[src/rtl/n64_poll_sequencer.sv]
// Periodic N64 controller poll: sends the 0x01 command and a stop bit, arms the reader, then publishes the 32-bit word.
// Latency: TX takes 9*BIT_TICKS cycles, and polls start every POLL_PERIOD cycles. data_valid follows the LATCH cycle by one clock.
// No backpressure. Optional macro N64_DOUBLE_READ_EN publishes a word only after two equal consecutive reads.
module n64_poll_sequencer #(
  parameter int BIT_TICKS   = 400,
  parameter int POLL_PERIOD = 1666666,
  parameter int RSP_TIMEOUT = 50000
) (
  input  logic        clk,
  input  logic        reset,
  input  logic        enable,
  input  logic        line_in,
  output logic        line_oe,
  output logic        rd_enable,
  input  logic        rd_working,
  input  logic        rd_error,
  input  logic [31:0] rd_data,
  output logic [31:0] data_out,
  output logic        data_valid,
  output logic        fault,
  output logic        busy
);

  typedef enum logic [2:0] {S_IDLE, S_TX, S_WAIT, S_LATCH, S_FAULT, S_GAP} state_t;

  localparam logic [15:0] TICK_LAST    = 16'(BIT_TICKS - 1);
  localparam logic [15:0] ONE_LOW      = 16'(BIT_TICKS / 4);
  localparam logic [15:0] ZERO_LOW     = 16'((3 * BIT_TICKS) / 4);
  localparam logic [23:0] PERIOD_LAST  = 24'(POLL_PERIOD - 1);
  localparam logic [23:0] TIMEOUT_LAST = 24'(RSP_TIMEOUT - 1);

  state_t      state, next_state;
  logic [15:0] tick_cnt;
  logic [3:0]  bit_cnt;
  logic [23:0] period_cnt;
  logic [23:0] tmo_cnt;
  logic        working_q;
  logic        line_meta, line_sync;

  logic slot_done, period_hit, timed_out, working_fall, tx_entry, contention;

  assign slot_done    = (tick_cnt == TICK_LAST);
  assign period_hit   = (period_cnt == PERIOD_LAST);
  assign timed_out    = (tmo_cnt == TIMEOUT_LAST);
  assign working_fall = working_q & ~rd_working;
  assign tx_entry     = (next_state == S_TX) && (state != S_TX);

  // State register
  always_ff @(posedge clk or posedge reset) begin
    if (reset) state <= S_IDLE;
    else       state <= next_state;
  end

  // Next-state logic; a timeout beats a completion seen in the same cycle
  always_comb begin
    next_state = state;
    unique case (state)
      S_IDLE:  if (enable) next_state = S_TX;
      S_TX:    if (slot_done && bit_cnt == 4'd8) next_state = S_WAIT;
      S_WAIT: begin
        if (timed_out)         next_state = S_FAULT;
        else if (working_fall) next_state = rd_error ? S_FAULT : S_LATCH;
      end
      // An overrun poll restarts immediately instead of passing through GAP
      S_LATCH, S_FAULT: next_state = (period_hit && enable) ? S_TX : S_GAP;
      S_GAP:   if (period_hit) next_state = enable ? S_TX : S_IDLE;
      default: next_state = S_IDLE;
    endcase
  end

  // Outputs decoded from state. In the command 0x01 sent MSB first, slots 0-6 are '0', slot 7 is '1', and slot 8 is the stop bit.
  always_comb begin
    line_oe   = 1'b0;
    rd_enable = 1'b0;
    busy      = 1'b1;
    case (state)
      S_TX:          line_oe = (bit_cnt >= 4'd7) ? (tick_cnt < ONE_LOW) : (tick_cnt < ZERO_LOW);
      S_WAIT:        rd_enable = 1'b1;
      S_IDLE, S_GAP: busy = 1'b0;
      default:       ;
    endcase
  end

  // Bit/period/timeout counters. They restart on state entry and saturate instead of wrapping.
  always_ff @(posedge clk or posedge reset) begin
    if (reset) begin
      tick_cnt   <= '0;
      bit_cnt    <= '0;
      period_cnt <= '0;
      tmo_cnt    <= '0;
      working_q  <= 1'b0;
    end else begin
      working_q <= rd_working;
      if (tx_entry) begin
        tick_cnt   <= '0;
        bit_cnt    <= '0;
        period_cnt <= '0;
      end else begin
        if (!period_hit) period_cnt <= period_cnt + 24'd1;
        if (state == S_TX) begin
          if (slot_done) begin
            tick_cnt <= '0;
            bit_cnt  <= bit_cnt + 4'd1;
          end else begin
            tick_cnt <= tick_cnt + 16'd1;
          end
        end
      end
      if (state == S_WAIT) tmo_cnt <= tmo_cnt + 24'd1;
      else                 tmo_cnt <= '0;
    end
  end

`ifdef N64_DOUBLE_READ_EN
  logic [31:0] prev_word;
  logic        prev_vld;

  // Result registers. A word is published only when it matches the previous raw read.
  always_ff @(posedge clk or posedge reset) begin
    if (reset) begin
      data_out   <= '0;
      data_valid <= 1'b0;
      fault      <= 1'b0;
      prev_word  <= '0;
      prev_vld   <= 1'b0;
    end else begin
      data_valid <= 1'b0;
      if (state == S_LATCH) begin
        fault     <= 1'b0;
        prev_word <= rd_data;
        prev_vld  <= 1'b1;
        if (prev_vld && rd_data == prev_word) begin
          data_out   <= rd_data;
          data_valid <= 1'b1;
        end
      end else if (state == S_FAULT) begin
        fault    <= 1'b1;
        prev_vld <= 1'b0;
      end
    end
  end
`else
  // Result registers. Every successful read is published.
  always_ff @(posedge clk or posedge reset) begin
    if (reset) begin
      data_out   <= '0;
      data_valid <= 1'b0;
      fault      <= 1'b0;
    end else begin
      data_valid <= 1'b0;
      if (state == S_LATCH) begin
        fault      <= 1'b0;
        data_out   <= rd_data;
        data_valid <= 1'b1;
      end else if (state == S_FAULT) begin
        fault <= 1'b1;
      end
    end
  end
`endif

  // Two-flop line synchroniser. It idles high, matching the pull-up.
  always_ff @(posedge clk or posedge reset) begin
    if (reset) begin
      line_meta <= 1'b1;
      line_sync <= 1'b1;
    end else begin
      line_meta <= line_in;
      line_sync <= line_meta;
    end
  end

  // Debug observation: another driver holding the line low while we are released between polls
  assign contention = (state == S_GAP) && !line_oe && !line_sync;
  cover property (@(posedge clk) disable iff (reset) contention);

endmodule

[config.mk]
export PLATFORM = asap7
export DESIGN_NAME = n64_poll_sequencer
export DESIGN_NICKNAME = d
export VERILOG_FILES = /design/src/rtl/n64_poll_sequencer.sv
export SDC_FILE = /design/constraint.sdc
export NUM_CORES = 1
export LEC_CHECK = 0
export ABC_CLOCK_PERIOD_IN_PS = 1156
export BUFFER_PORTS_ARGS = -buffer_cell BUFx2_ASAP7_75t_R
export CORE_MARGIN = 1.2
export CORE_UTILIZATION = 50
export CORNER = TC
export CTS_CLUSTER_DIAMETER = 30
export DETAILED_ROUTE_END_ITERATION = 6
export PLACE_DENSITY_LB_ADDON = 0.1
export SLEW_MARGIN = 15
export SYNTH_ARGS = -nofsm -noshare
export SYNTH_HDL_FRONTEND = slang
export SYNTH_SLANG_ARGS = --single-unit
[constraint.sdc]
# times in ps, capacitances in fF
create_clock -name clk -period 1156 [get_ports clk]
set_input_delay 57.8 -clock clk [delete_from_list [all_inputs] [get_ports clk]]
set_output_delay 57.8 -clock clk [all_outputs]
set_load 5 [all_outputs]
**Word-level counts from Yosys, hierarchy flattened**

Cells that the tools add are included.
Widths: inputs -> output; s select.

- Logic and storage cells: 65
- Bits of input ports: 38
- Register bits: 106
- Output and inout bits: 37

- Muxes and demuxes: 25
- Bitwise gates (word level): 2
- Magnitude comparators: 3
- Equality and inequality tests: 12
- Reductions and logical operators: 10
- $add $sub $neg: 4

Operators with widths:

| operator | count |
|---|---|
| $mux 24 | 3 |
| $add 24x1->24 const B | 2 |
| $mux 16 | 3 |
| $eq 24x16->1 const B | 1 |
| $eq 24x21->1 const B | 1 |
| $mux 3 | 7 |
| $add 16x1->16 const B | 1 |
| $eq 16x9->1 const B | 1 |
| $lt 16x7->1 const B | 1 |
| $lt 16x9->1 const B | 1 |
| $pmux 3 s5 | 1 |
| $mux 4 | 3 |
| $mux 1 | 8 |
| $eq 3x1->1 const B | 2 |
| $eq 3x2->1 const B | 2 |
| $eq 3x3->1 const B | 2 |
| $reduce_bool 2->1 | 3 |
| $add 4x1->4 const B | 1 |
| $eq 4x4->1 const B | 1 |
| $ge 4x3->1 const B | 1 |
| $reduce_or 2->1 | 2 |
| $logic_and 1x1->1 | 3 |
| $logic_not 3->1 | 1 |
| $ne 3x1->1 const B | 1 |
| 4 further kinds | 4 |

**Depth between registers and ports, before layout**

Gate-level depths: netlist of the first run.

- Depth in word-level cells: 9
- Gate-level depth with buffers: 8
- Gate-level depth less buffers: 6

**Worst setup path before layout of the first run**

Ideal clock, no wire load.

- Path type: register to register
- From: register tmo_cnt[0]
- To: register tmo_cnt[23]
- Buffers on the path: 1
- Setup time: 18.6 ps
- Stages on the path, launching flop included: 8
- Clock period less this slack: 393.6 ps
- Arrival time: 375.0 ps
- Slack: 762.4 ps
- Required time: 1,137.4 ps
- Path through: DFFASRHQNx1 > OR5x1 > OR5x1 > BUFx3 > OR4x1 > OR5x1 > XOR2x2 > AND2x4

- Word-level cells in the longest chain between the ends: 2

Ends and longest elaborated chain:

| item | RTL line | text |
|---|---|---|
| from (decl) | 36 | `logic [23:0] tmo_cnt;` |
| from (signal assigned) | 109 | `if (state == S_WAIT) tmo_cnt <= tmo_cnt + 24'd1;` |
| $add 24x1->24 | 109 |  |
| $mux 24 | 109 |  |

Every way passes these cells.
A chain may end at the register's enable or synchronous reset.

**Worst setup path after layout of the first run**

- From: register state[0]
- To: register tick_cnt[7]

- Word-level cells in the longest chain between the ends: 6
- Elaborated cells on any way between the ends: 18
- Those cells by class: 7 x eq/ne; 7 x mux; 4 x reduce/logical

Ends and longest elaborated chain:

| item | RTL line | text |
|---|---|---|
| from (decl) | 32 | `state_t state, next_state;` |
| from (signal assigned) | 51 | `else state <= next_state;` |
| $eq 3x2->1, or another cell as far along | 57 | `unique case (state)` |
| $reduce_or 2->1 / $mux 3 (equally long branches) | 57, 61 |  |
| $pmux 3 s5 | 57 |  |
| $eq 3x1->1 | 46 | `assign tx_entry = (next_state == S_TX) && (state != S_TX);` |
| $logic_and 1x1->1 | 46 |  |
| $mux 16 / $reduce_bool 2->1 (equally long branches) | - |  |
| to (signal assigned) | 105 | `tick_cnt <= tick_cnt + 16'd1;` |
| to (decl) | 33 | `logic [15:0] tick_cnt;` |

Parallel ways exist; a longest one is shown, timed or not.

==> results, run 1 <==
- The run finished with clean final reports.
- The final cell count without fillers is 772.
- Adding up every negative setup slack in the final design gives 0 ps.
- VDD sags by at most 800.4 µV.
- The total number of vias is 5157.
- The area share of the leading cell type in the synthesized netlist is 53.16%.
- In this run the static leakage power is 0.06838 µW.
- The tightest slew margin relative to the limit is 24.67%.
- After clock tree synthesis, the clock-pin slew on the worst setup and hold paths is 29 ps.
- The x dimension of the die is 14.69 µm.
- In this run the worst hold path is classified as in2reg.
- The most used flip-flop cell after synthesis is DFFASRHQNx1.
- The CTS tree is done.
- The sum of routed wire length over all layers is 1353 µm.
- For the pin with the worst max-slew slack, the measured transition is 241.1 ps.
- The maximum level of the CTS H-tree is 3.
- Sorting the synthesized cells by how often they occur yields DFFASRHQNx1, INVx1, AND3x1.
- Entering global routing, the biggest net connects 56 pins.
- The placed cell count is 751.
- Detailed placement finished with a half-perimeter wire length of 934.3 µm.
- The post-route fraction of the period consumed by the critical path is 45.54%.
- TritonCTS created 9 clock buffers.
- The synthesized netlist contains 24 unique library cells.
- The number of endpoints with negative hold slack in the final report is 0.
- The post-synthesis instance area is 75.58 µm².
- For the worst setup path, the data required time is 1220 ps.
- The power per cell area is 1955 nW/µm².
- After synthesis, flip-flops and latches occupy 53.16% of the total area.
- The I/O pin total is 75.
- Yosys attributes the largest share of cell area to DFFASRHQNx1, AND3x1, OA21x2.
- Clock tree synthesis selected as its root buffer the cell BUFx4.
- The average footprint of a synthesized cell is 0.1503 µm².
- The final global-route overflow total is 0.
- The type of element launching the critical path is a flip-flop.
- Of all nets on the critical path, the largest fanout is 44.
- The critical path is of the reg2reg type.
- Setup repair after global routing left no endpoint under its margin.
- Among all cell types in the netlist, the one instantiated most often is DFFASRHQNx1.
- The effective utilization at floorplan is 52.13%.
- The number of antenna diodes in the final layout is 0.
- The core occupancy in the finished layout is 61.63%.
- The worst setup path is captured at a flip-flop.
- For this run, the number of Yosys warnings is 1.
- The post-detailed-route via-to-cell ratio is 6.680.
- The reported max-cap violation count is 0.
- The achievable clock frequency is 1900 MHz.
- In the synthesized netlist, the number of instances is 503.
- The clock latency of the later-clocked register in the worst-skew pair is 67 ps.
- Summed over all instances, the cell type with the most area after synthesis is DFFASRHQNx1.
- The shortest period the worst path allows is 526.5 ps.
- The area of the placeable core is 145.0 µm².
- In the post-route analysis, the smallest setup slack over all paths is 629.5 ps.
- The overall routing resource usage is 7.901%.
- The growth of design area from synthesis to finish is 18.21%.
- The port buffer count is 73.
- The maximum buffer depth of the clock tree is 2.
- The number of design-rule violations left by the first detailed-router iteration is 159.
- Synthesis inferred 106 register bits.
- In the routed design, unresolved DRC markers number 0.
- At the worst endpoint, the arrival time is 590 ps.
- The standard-cell row count is 44.
- The number of pins exceeding their max-slew limit in the final report is 0.
- The final setup violation count is 0.
- Counting every sink on the clock net gives 106.
- The number of global-route vias before repair was 4687.
- The routed wire length per instance is 1.753 µm.
- The post-place setup slack is 561.7 ps.
- Fill cells in the final layout number 777.
- The post-route netlist has 29.68% of its cells at a drive strength greater than 1.
- In the final design database the tool counted 717 nets.
- The global-route wire length before repair is 2232 µm.
- For this run, asynchronously set or reset flops after synthesis account for 100.0%.
- The final clock skew is 5.409 ps.
- The die span in y is 14.69 µm.
- The die area is 215.9 µm².
- The number of gates resized after CTS was 0.
- The final antenna-violating net count is 0.
- The first detailed-routing pass took 4 iterations.
- The routability-driven placement congestion ratio is 0.5501.
worst paths after layout:
| check | startpoint | end | slack (ps) | cells after the start |
|---|---|---|---|---|
| worst min register to register | period_cnt[20] | period_cnt[20] | 69 | 2 |
| worst min-delay path | rd_working | working_q | 7 | 2 |
| worst max register to register | state[0] | tick_cnt[7] | 630 | 9 |
| min in group asynchronous | reset | period_cnt[10] | 15 | 2 |
| max in group asynchronous | reset | tmo_cnt[12] | 995 | 3 |
| worst max-delay path | state[0] | tick_cnt[7] | 630 | 9 |
layout make-up:
cell class	instances	area, µm²	share of cell area [%]
sequential	106	40.18	44.97
multi-input combinational	320	31.43	35.18
timing repair buffer	80	6.153	6.886
tie	106	4.636	5.189
tap	88	2.566	2.872
inverter	56	2.479	2.774
clock buffer	13	1.677	1.877
clock inverter	3	0.2187	0.2448
power by group:
group	total, µW	switching, µW	leakage, µW	internal [µW]
logic	30.1	13.8	0.0507	16.2
registers	81.6	9.85	0.0152	71.7
clock network	63.0	34.9	0.00240	28.2
critical path, cell delays in order, from the launching register on:
cell	delay, ps
DFFASRHQNx1	87
NOR2x1	107
NAND2x1	58
BUFx6f	36
BUFx6f	26
INVx1	14
OA21x2	20
OR4x1	37
BUFx3	45
OA211x2	66
cells by family after synthesis:
kind of cell              Yosys count  synth area share, %
other                               1              0.05787
AOI/OAI and AO/OA                 104                13.72
buffers and inverters              76                5.189
and+or+nand+nor                   197                23.84
DFF                               106                53.16
xor gates and xnor gates           19                4.032
layout by cell type (no fill, tap or decap), drive strengths merged, types with 5 or more instances in the layout:
cell type  count
OA211          6
XOR2          14
TIEHI        106
INV           59
OAI21         16
AND4           6
NAND2         37
OR3           30
DFFASRHQN    106
NOR2           7
OA21          41
AND3          50
XNOR2          5
AO21          40
OR5           11
OR2           18
BUF           93
AND2          22
OR4           13
routing by layer:
metal  GRT usage, %  share of wire [%]  up-vias  routed length [µm]
M6                0                  0        0                   0
M5            2.979                3.3        0                  45
M7                0                  0        -                   0
M4            1.743                9.6       45                 130
M1                -                  -     1951                   -
M3            14.28                 45      282                 615
M2            20.09                 41     2879                 561
sequential cells by signal (all words and copies together) (netlist names):
register    cells
data_out       32
data_valid      1
fault           1
period_cnt     24
state           3
bit_cnt         4
tick_cnt       16
working_q       1
tmo_cnt        24
through the flow:
stage	hold slack [ps]	instance area (µm²)	total power [µW]
final	7.337	89.35	174.6
after global routing	2.119	89.35	181.5
after CTS	5.185	88.76	175.7
after detailed placement	65.32	86.79	113.7
after global placement	65.86	86.79	113.2
after floorplan	47.42	80.18	109.0
timing repair:
| item | 4_1_cts | 5_1_grt |
|---|---|---|
| setup buffers | 0 | 0 |
| hold endpoints to repair | 1 | 0 |
| hold buffers | 1 | 0 |
Note: power is estimated with default switching activity, not from simulation.
==> inputs of run 2 (changes only) <==
--- a/config.mk
+++ b/config.mk
@@ -5,7 +5,7 @@
 export SDC_FILE = /design/constraint.sdc
 export NUM_CORES = 1
 export LEC_CHECK = 0
-export ABC_CLOCK_PERIOD_IN_PS = 1156
+export ABC_CLOCK_PERIOD_IN_PS = 436
 export BUFFER_PORTS_ARGS = -buffer_cell BUFx2_ASAP7_75t_R
 export CORE_MARGIN = 1.2
 export CORE_UTILIZATION = 50
==> constraint.sdc (replaced) <==
# times in ps, capacitances in fF
create_clock -name clk -period 436 [get_ports clk]
set_input_delay 21.8 -clock clk [delete_from_list [all_inputs] [get_ports clk]]
set_output_delay 21.8 -clock clk [all_outputs]
set_load 5 [all_outputs]
==> run 2 against run 1 <==
Compared with the run above: sequential share of layout area fell by 2.4 points; critical path type unchanged; combinational power rose to 3.0 times the previous value; core utilization rose by 3.4 points; largest cell class unchanged.
==> results, run 2 (same netlist as run 1, synthesis figures left out) <==
- The growth of design area from synthesis to finish is 24.73%.
- For this run, design rule violations remaining after detail routing come to 0.
- The I/O pin total is 75.
- The routed layout has 5463 vias.
- Buffers placed on the I/O ports in this run total 73.
- The transition time at the pin with the least slew margin is 191.3 ps.
- Summed over all cells, the static leakage comes to 0.07276 µW.
- The post-route fraction of the period consumed by the critical path is 91.31%.
- The effective utilization at floorplan is 52.13%.
- The net total in the final layout is 787.
- The most flop-heavy register is data_out.
- The number of global-route vias before repair is 5164.
- The footprint of the multi-input gates is 31.43 µm².
- The number of design-rule violations left by the first detailed-router iteration is 149.
- The largest registers in the layout are data_out: 32 flops, period_cnt: 24 flops, tmo_cnt: 24 flops.
- The flow ran to the end, and the final reports show no timing, DRC or antenna violations.
- The share of power burned in combinational logic is 19.5%.
- Between clock sinks in the finished design, the worst skew comes to 5.118 ps.
- Measured against its own limit, the worst slew margin works out to 40.21%.
- On the worst path, the slowest cell contributes a delay of 74 ps.
- The signal arrival time at the worst endpoint is 461 ps.
- The achievable clock frequency is 2512 MHz.
- The share of final-layout standard cells stronger than drive strength 1 is 36.12%.
- The tree is rooted in a BUFx4.
- The cell with the largest stage delay on the worst path is OR4x1.
- The worst setup path is launched from a flip-flop.
- Global routing finished with a remaining overflow of 0.
- After detailed routing, the average wire length per cell comes to 1.679 µm.
- The maximum fanout encountered on the critical timing path is 24.
- The global-route wire length before repair is 2338 µm.
- The number of endpoints with negative hold slack in the final report is 0.
- The worst reg-to-reg setup slack is 38 ps.
- STA classifies the critical path endpoint as a flip-flop.
- The final antenna-violating net count is 0.
- The overall routing resource usage is 8.259%.
- CTS built an H-tree with a depth of 3.
- The highest ir drop seen on vdd is 1701 µV.
- The CTS tree is done.
- After routing, the total negative slack on setup checks comes to 0 ps.
- Clock-pin slew was measured on the worst setup and hold paths at 27 ps.
- The internal portion of the total power is 314.6 µW.
- Once the clock tree was built, the setup fixing pass inserted 0 buffers.
- After legalization and detailed placement, the total HPWL measured 944 µm.
- CTS saw 106 sinks.
- The die covers 215.9 µm².
- The core region is 145.0 µm².
- The total inserted antenna cells is 0.
- The library cells used most frequently in the layout, excluding fill and tap cells, are BUFx2, DFFASRHQNx1, TIEHIx1.
- Setup repair after global routing left no endpoint under its margin.
- The worst hold-check path type is in2async.
- The post-detailed-route via-to-cell ratio is 6.496.
- The clock latency of the later-clocked register in the worst-skew pair is 67 ps.
- Of the total power, registers draw 45.9%.
- The cell repeated most along the worst path is OR4x1.
- The worst hold slack is 6.035 ps.
- The signal on the critical path passes through OR2x2, OR5x1, OR4x1, OA211x2, OR4x1, BUFx6f, AND2x2.
- Clock tree synthesis inserted a total of 9 buffers.
- Setup violations remaining at the end of the flow were counted as 0.
- The standard-cell row count is 44.
- The number of search-and-repair iterations in the first detailed-routing pass is 4.
- The layout filler cell count is 748.
- The clock network fraction of design power is 34.6%.
- Power spread over the standard cell area amounts to 4980 nW/µm².
- The data required time at the worst endpoint is 499 ps.
- The longest clock path from root to sink contains 2 buffers.
- The sum of routed wire length over all layers is 1412 µm.
- Max-cap violations in this run came to 0.
- The flip-flop count of the largest register, all copies and words added is 32.
- The area used by sequential logic in the layout is 40.18 µm².
- Entering global routing, the biggest net connects 60 pins.
- In this run switching power makes up 32.98% of total power.
- For the worst flop-to-flop path, the logic depth is 7.
- The setup path with the least slack is of type reg2reg.
- The routability-driven placement congestion ratio is 0.5468.
- The power dissipated by switching net loads is 154.9 µW.
- For the finished layout, the period the worst path requires is 398.1 ps.
- In this run the horizontal extent of the chip is 14.69 µm.
- Once the clock tree was built, the resizer swapped 0 gates to a different size.
- The leading cell type in the layout, fill and taps excluded is BUFx2.
- The floorplan step set the die height to 14.69 µm.
- The number of pins exceeding their max-slew limit in the final report is 0.
-- run 2: cell count changes in the layout (fill, tap and decap cells not counted), sizes merged --
cell,previous run,this run
INV,59,57
BUF,93,164
-- run 2: power groups by stage --
stage	logic [µW]	registers [µW]	clock network (µW)
after global placement	79.5	221	0
after CTS	91.2	216	165
final	91.5	216	162
after detailed placement	80.9	222	0
after floorplan	73.3	216	0
after global routing	96.4	217	174
-- run 2: cell type report --
type                       instances  share of cell area (%)
clock buffer                      14                   1.825
clock inverter                     1                 0.07733
inverter                          56                   2.629
multi-input combinational        320                   33.34
sequential                       106                   42.62
tap                               88                   2.722
tie                              106                   4.918
timing repair buffer             150                   11.86
-- run 2: worst max-delay path: cells and delay by family (launching register included) --
kind / cells / cell delay, ps
AND/OR/NAND/NOR: 5 / 234
flip-flops: 1 / 70
buffers and inverters: 1 / 44
AO/OA/AOI/OAI: 1 / 41
-- run 2: metal layers --
metal / track usage (%) / up-vias / part of all wire [%] / wire length, µm
M1: - / 2090 / - / -
M2: 19.68 / 3020 / 39 / 557
M3: 15.90 / 306 / 48 / 677
M4: 1.798 / 47 / 8.9 / 125
M5: 3.288 / 0 / 3.7 / 52
M6: 0 / 0 / 0 / 0
M7: 0 / - / 0 / 0
-- run 2: worst paths after layout --
check / end / start
worst max-delay path: period_cnt[9] / period_cnt[19]
worst min-delay path: data_out[7] / reset
worst max register to register: period_cnt[9] / period_cnt[19]
worst min register to register: period_cnt[20] / period_cnt[20]
max in group asynchronous: data_out[1] / reset
min in group clk: working_q / rd_working
-- run 2: per-stage QoR --
| step | total power, µW | cell area, µm² | worst slack, ps | instances | utilization, % |
|---|---|---|---|---|---|
| floorplan | 288.9 | 80.18 | 42.41 | 608 | - |
| global placement | 300.6 | 87.52 | 44.41 | 758 | 60.37 |
| detailed placement | 302.5 | 87.52 | 40.96 | 758 | 60.37 |
| CTS | 471.7 | 94.27 | 36.89 | 841 | 65.02 |
| global route | 487.5 | 94.27 | 24.93 | 841 | 65.02 |
| finish | 469.5 | 94.27 | 37.89 | 841 | 65.02 |
-- run 2: repair_timing --
action / 4_1_cts / 5_1_grt
setup endpoints to repair: 0 / 0
hold buffers: 68 / 0
endpoints found under the hold margin: 91 / 0
==> inputs of run 3 (changes only) <==
--- a/config.mk
+++ b/config.mk
@@ -7,6 +7,7 @@
 export LEC_CHECK = 0
 export ABC_CLOCK_PERIOD_IN_PS = 436
 export BUFFER_PORTS_ARGS = -buffer_cell BUFx2_ASAP7_75t_R
+export CORE_ASPECT_RATIO = 2
 export CORE_MARGIN = 1.2
 export CORE_UTILIZATION = 50
 export CORNER = TC
==> run 3 against run 2 <==
Compared with the run above: combinational power rose by 0.8%; design area rose by 1.4%; fmax increased by 1.5%; clock skew increased by 0.45 ps; sequential cell count unchanged; die area is 1.7% higher; power rose by 1.2%; critical endpoint is now period_cnt[17].
==> results, run 3 (same netlist as run 1, synthesis figures left out) <==
- The tightest slew margin relative to the limit is 34.02%.
- The smallest clock period supported by the final layout is computed as 392.2 ps.
- TritonCTS built the clock tree.
- At the pin with the least slew margin, the transition time is 211.1 ps.
- Of all nets on the critical path, the largest fanout is 19.
- In this run the most critical hold path is launched from rd_working.
- The HPWL after detailed placement is 991.1 µm.
- The number of endpoints with negative hold slack in the final report is 0.
- For this run, the top clock speed supported by timing is 2550 MHz.
- In this run the static leakage power is 0.07308 µW.
- The endpoint class of the critical path is a flip-flop.
- In this run the number of H-tree levels came out at 3.
- The total number of vias is 5485.
- The floorplan step defined a die boundary enclosing 219.5 µm².
- After layout, the design draws a total of 475.1 µW.
- In this run, the number of DRC markers left after iteration 0 of detailed routing was 108.
- The internal power component is 316.3 µW.
- The die is 19.79 µm tall.
- Setup repair after global routing left no endpoint under its margin.
- The power per cell area is 4971 nW/µm².
- The final global-route overflow total is 0.
- Leaving out fill and tap cells, the most frequent cells in the layout are BUFx2, DFFASRHQNx1, TIEHIx1.
- In this run the critical register-to-register path is launched from period_cnt[19].
- For this configuration, the core starts out at a cell density of 51.43%.
- Across all register-to-register paths, the minimum setup slack is 44 ps.
- The root buffer selected by CTS is BUFx4.
- OpenSTA, run right after detailed placement, puts the worst setup slack at 47.00 ps.
- After floorplanning, the core was sized to cover 147.0 µm².
- The final setup TNS is 0 ps.
- The pre-antenna-repair detailed-routing pass consisted of 4 iterations.
- At the end of the flow, the number of nets in the layout was 788.
- The final antenna-violating net count is 0.
- The first global-routing pass estimated 2403 µm of wire.
- The number of pins exceeding their max-slew limit in the final report came to 0.
- The total inserted antenna cells is 0.
- After detailed routing, the number of remaining DRC violations is 0.
- The final setup slack of the worst path is 43.78 ps.
- Across the run, the number of max-cap violations was 0.
- The switching share of power is 33.40%.
- Entering global routing, the biggest net connects 67 pins.
- At the later pin of the worst-skew pair, clock insertion delay measures 67 ps.
- The x dimension of the die is 11.09 µm.
- The type of element launching the critical path is a flip-flop.
- The sum of routed wire length over all layers is 1436 µm.
- The count of buffer and inverter cells on the critical path is 1.
- The leading cell type in the layout, fill and taps excluded is BUFx2.
- The sequential group share of total power is 45.6%.
- The final setup violation count is 0.
- The post-route fraction of the period consumed by the critical path is 89.96%.
- Clock-pin slew was measured on the worst setup and hold paths at 29 ps.
- The kind of cell adding the most delay to the critical path is simple AND/OR/NAND/NOR gates.
- The clock sink count is 106.
- The largest individual stage delay along the critical path comes from the cell DFFASRHQNx1.
- The register with the most flip-flops in the layout has 32 of them.
- The signal on the critical path passes through OR2x2, OR5x1, OR4x1, OA211x2, OR4x1, BUFx3, AND2x2.
- The post-detailed-route via-to-cell ratio is 6.226.
- The delay of the slowest critical-path stage is 70 ps.
- Combinational logic burns 19.4% of the power.
- The final clock skew is 5.570 ps.
- The number of global-route vias before repair is 5362.
- The port buffer count is 73.
- Routability-driven placement finished with a final weighted congestion of 0.5511.
- The flow ran to the end, and the final reports show no timing, DRC or antenna violations.
- The layout filler cell count is 794.
- IR analysis of the VDD net gives a maximum drop of 1883 µV.
- The cell repeated most along the worst path is OR4x1.
- In the final layout, the registers with the most flip-flops are data_out: 32 flops, period_cnt: 24 flops, tmo_cnt: 24 flops.
- The signal arrival time at the worst endpoint is 455 ps.
- The data required time at the worst endpoint is 499 ps.
- The floorplan has 63 rows.
- The worst hold-check path type is in2reg.
- After detailed routing, the average wire length per cell comes to 1.630 µm.
- The clock network fraction of design power is 35.0%.
- In the global route stage, overall resource usage came out at 8.135%.
- Of the cells placed in the final design, the portion with a size suffix greater than 1 is 36.29%.
- The critical path startpoint is period_cnt[19].
- The CTS buffer count is 9.
- The power dissipated by switching net loads is 158.7 µW.
- The maximum buffer depth of the clock tree is 2.
- Ranked by flip-flop count, first place goes to data_out.
- The growth of design area from synthesis to finish is 26.45%.
- The critical path is of the reg2reg type.
- The I/O pin total is 75.
run 3: changes by cell type in the layout (fill, tap and decap cells not counted), sizes merged:
cell	change
INV	+2
run 3: final cells by class:
type	count	area, µm²	area share, %
sequential	106	40.18	42.04
multi-input combinational	320	31.43	32.89
timing repair buffer	151	11.27	11.79
tie	106	4.636	4.851
tap	126	3.674	3.844
inverter	56	2.479	2.593
clock buffer	13	1.677	1.754
clock inverter	3	0.2187	0.2288
run 3: power by group through the flow:
stage | clock network (µW) | registers [µW] | logic, µW
global route | 177 | 218 | 96.8
CTS | 169 | 216 | 91.8
floorplan | 0 | 216 | 73.3
global placement | 0 | 221 | 80.3
detailed placement | 0 | 222 | 81.2
finish | 167 | 216 | 92.2
run 3: worst register-to-register path, delay by kind of cell (launching register included):
kind / cells / stage delay (ps)
AO/OA/AOI/OAI: 1 / 43
AND/OR/NAND/NOR: 5 / 230
buffers and inverters: 1 / 47
flip-flops: 1 / 70
run 3: metal layers:
metal | wire length (µm) | global-route usage (%)
M2 | 495 | 16.38
M3 | 801 | 18.61
M4 | 86 | 1.590
M5 | 52 | 2.722
M6 | 0 | 0
M7 | 0 | 0
run 3: stage by stage:
step | std cells | area (µm²) | util (%) | hold WS (ps)
2_1_floorplan | 608 | 80.18 | - | 11.42
3_3_place_gp | 797 | 88.72 | 60.37 | 29.12
3_5_place_dp | 797 | 88.72 | 60.37 | 28.63
4_1_cts | 881 | 95.57 | 65.03 | 1.288
5_1_grt | 881 | 95.57 | 65.03 | 0.4498
6_report | 881 | 95.57 | 65.03 | 4.019
run 3: repair_timing:
item / 4_1_cts / 5_1_grt
hold endpoints to repair: 53 / 0
setup buffers: 0 / 0
resized for setup: 0 / 0
hold buffers: 68 / 0
run 3: path summary, 6_finish.rpt:
check	endpoint	cells after the start
max in group asynchronous	period_cnt[20]	4
hold reg to reg	period_cnt[20]	2
hold / removal	working_q	4
setup / recovery	period_cnt[17]	7
setup reg to reg	period_cnt[17]	7
min in group asynchronous	period_cnt[11]	3
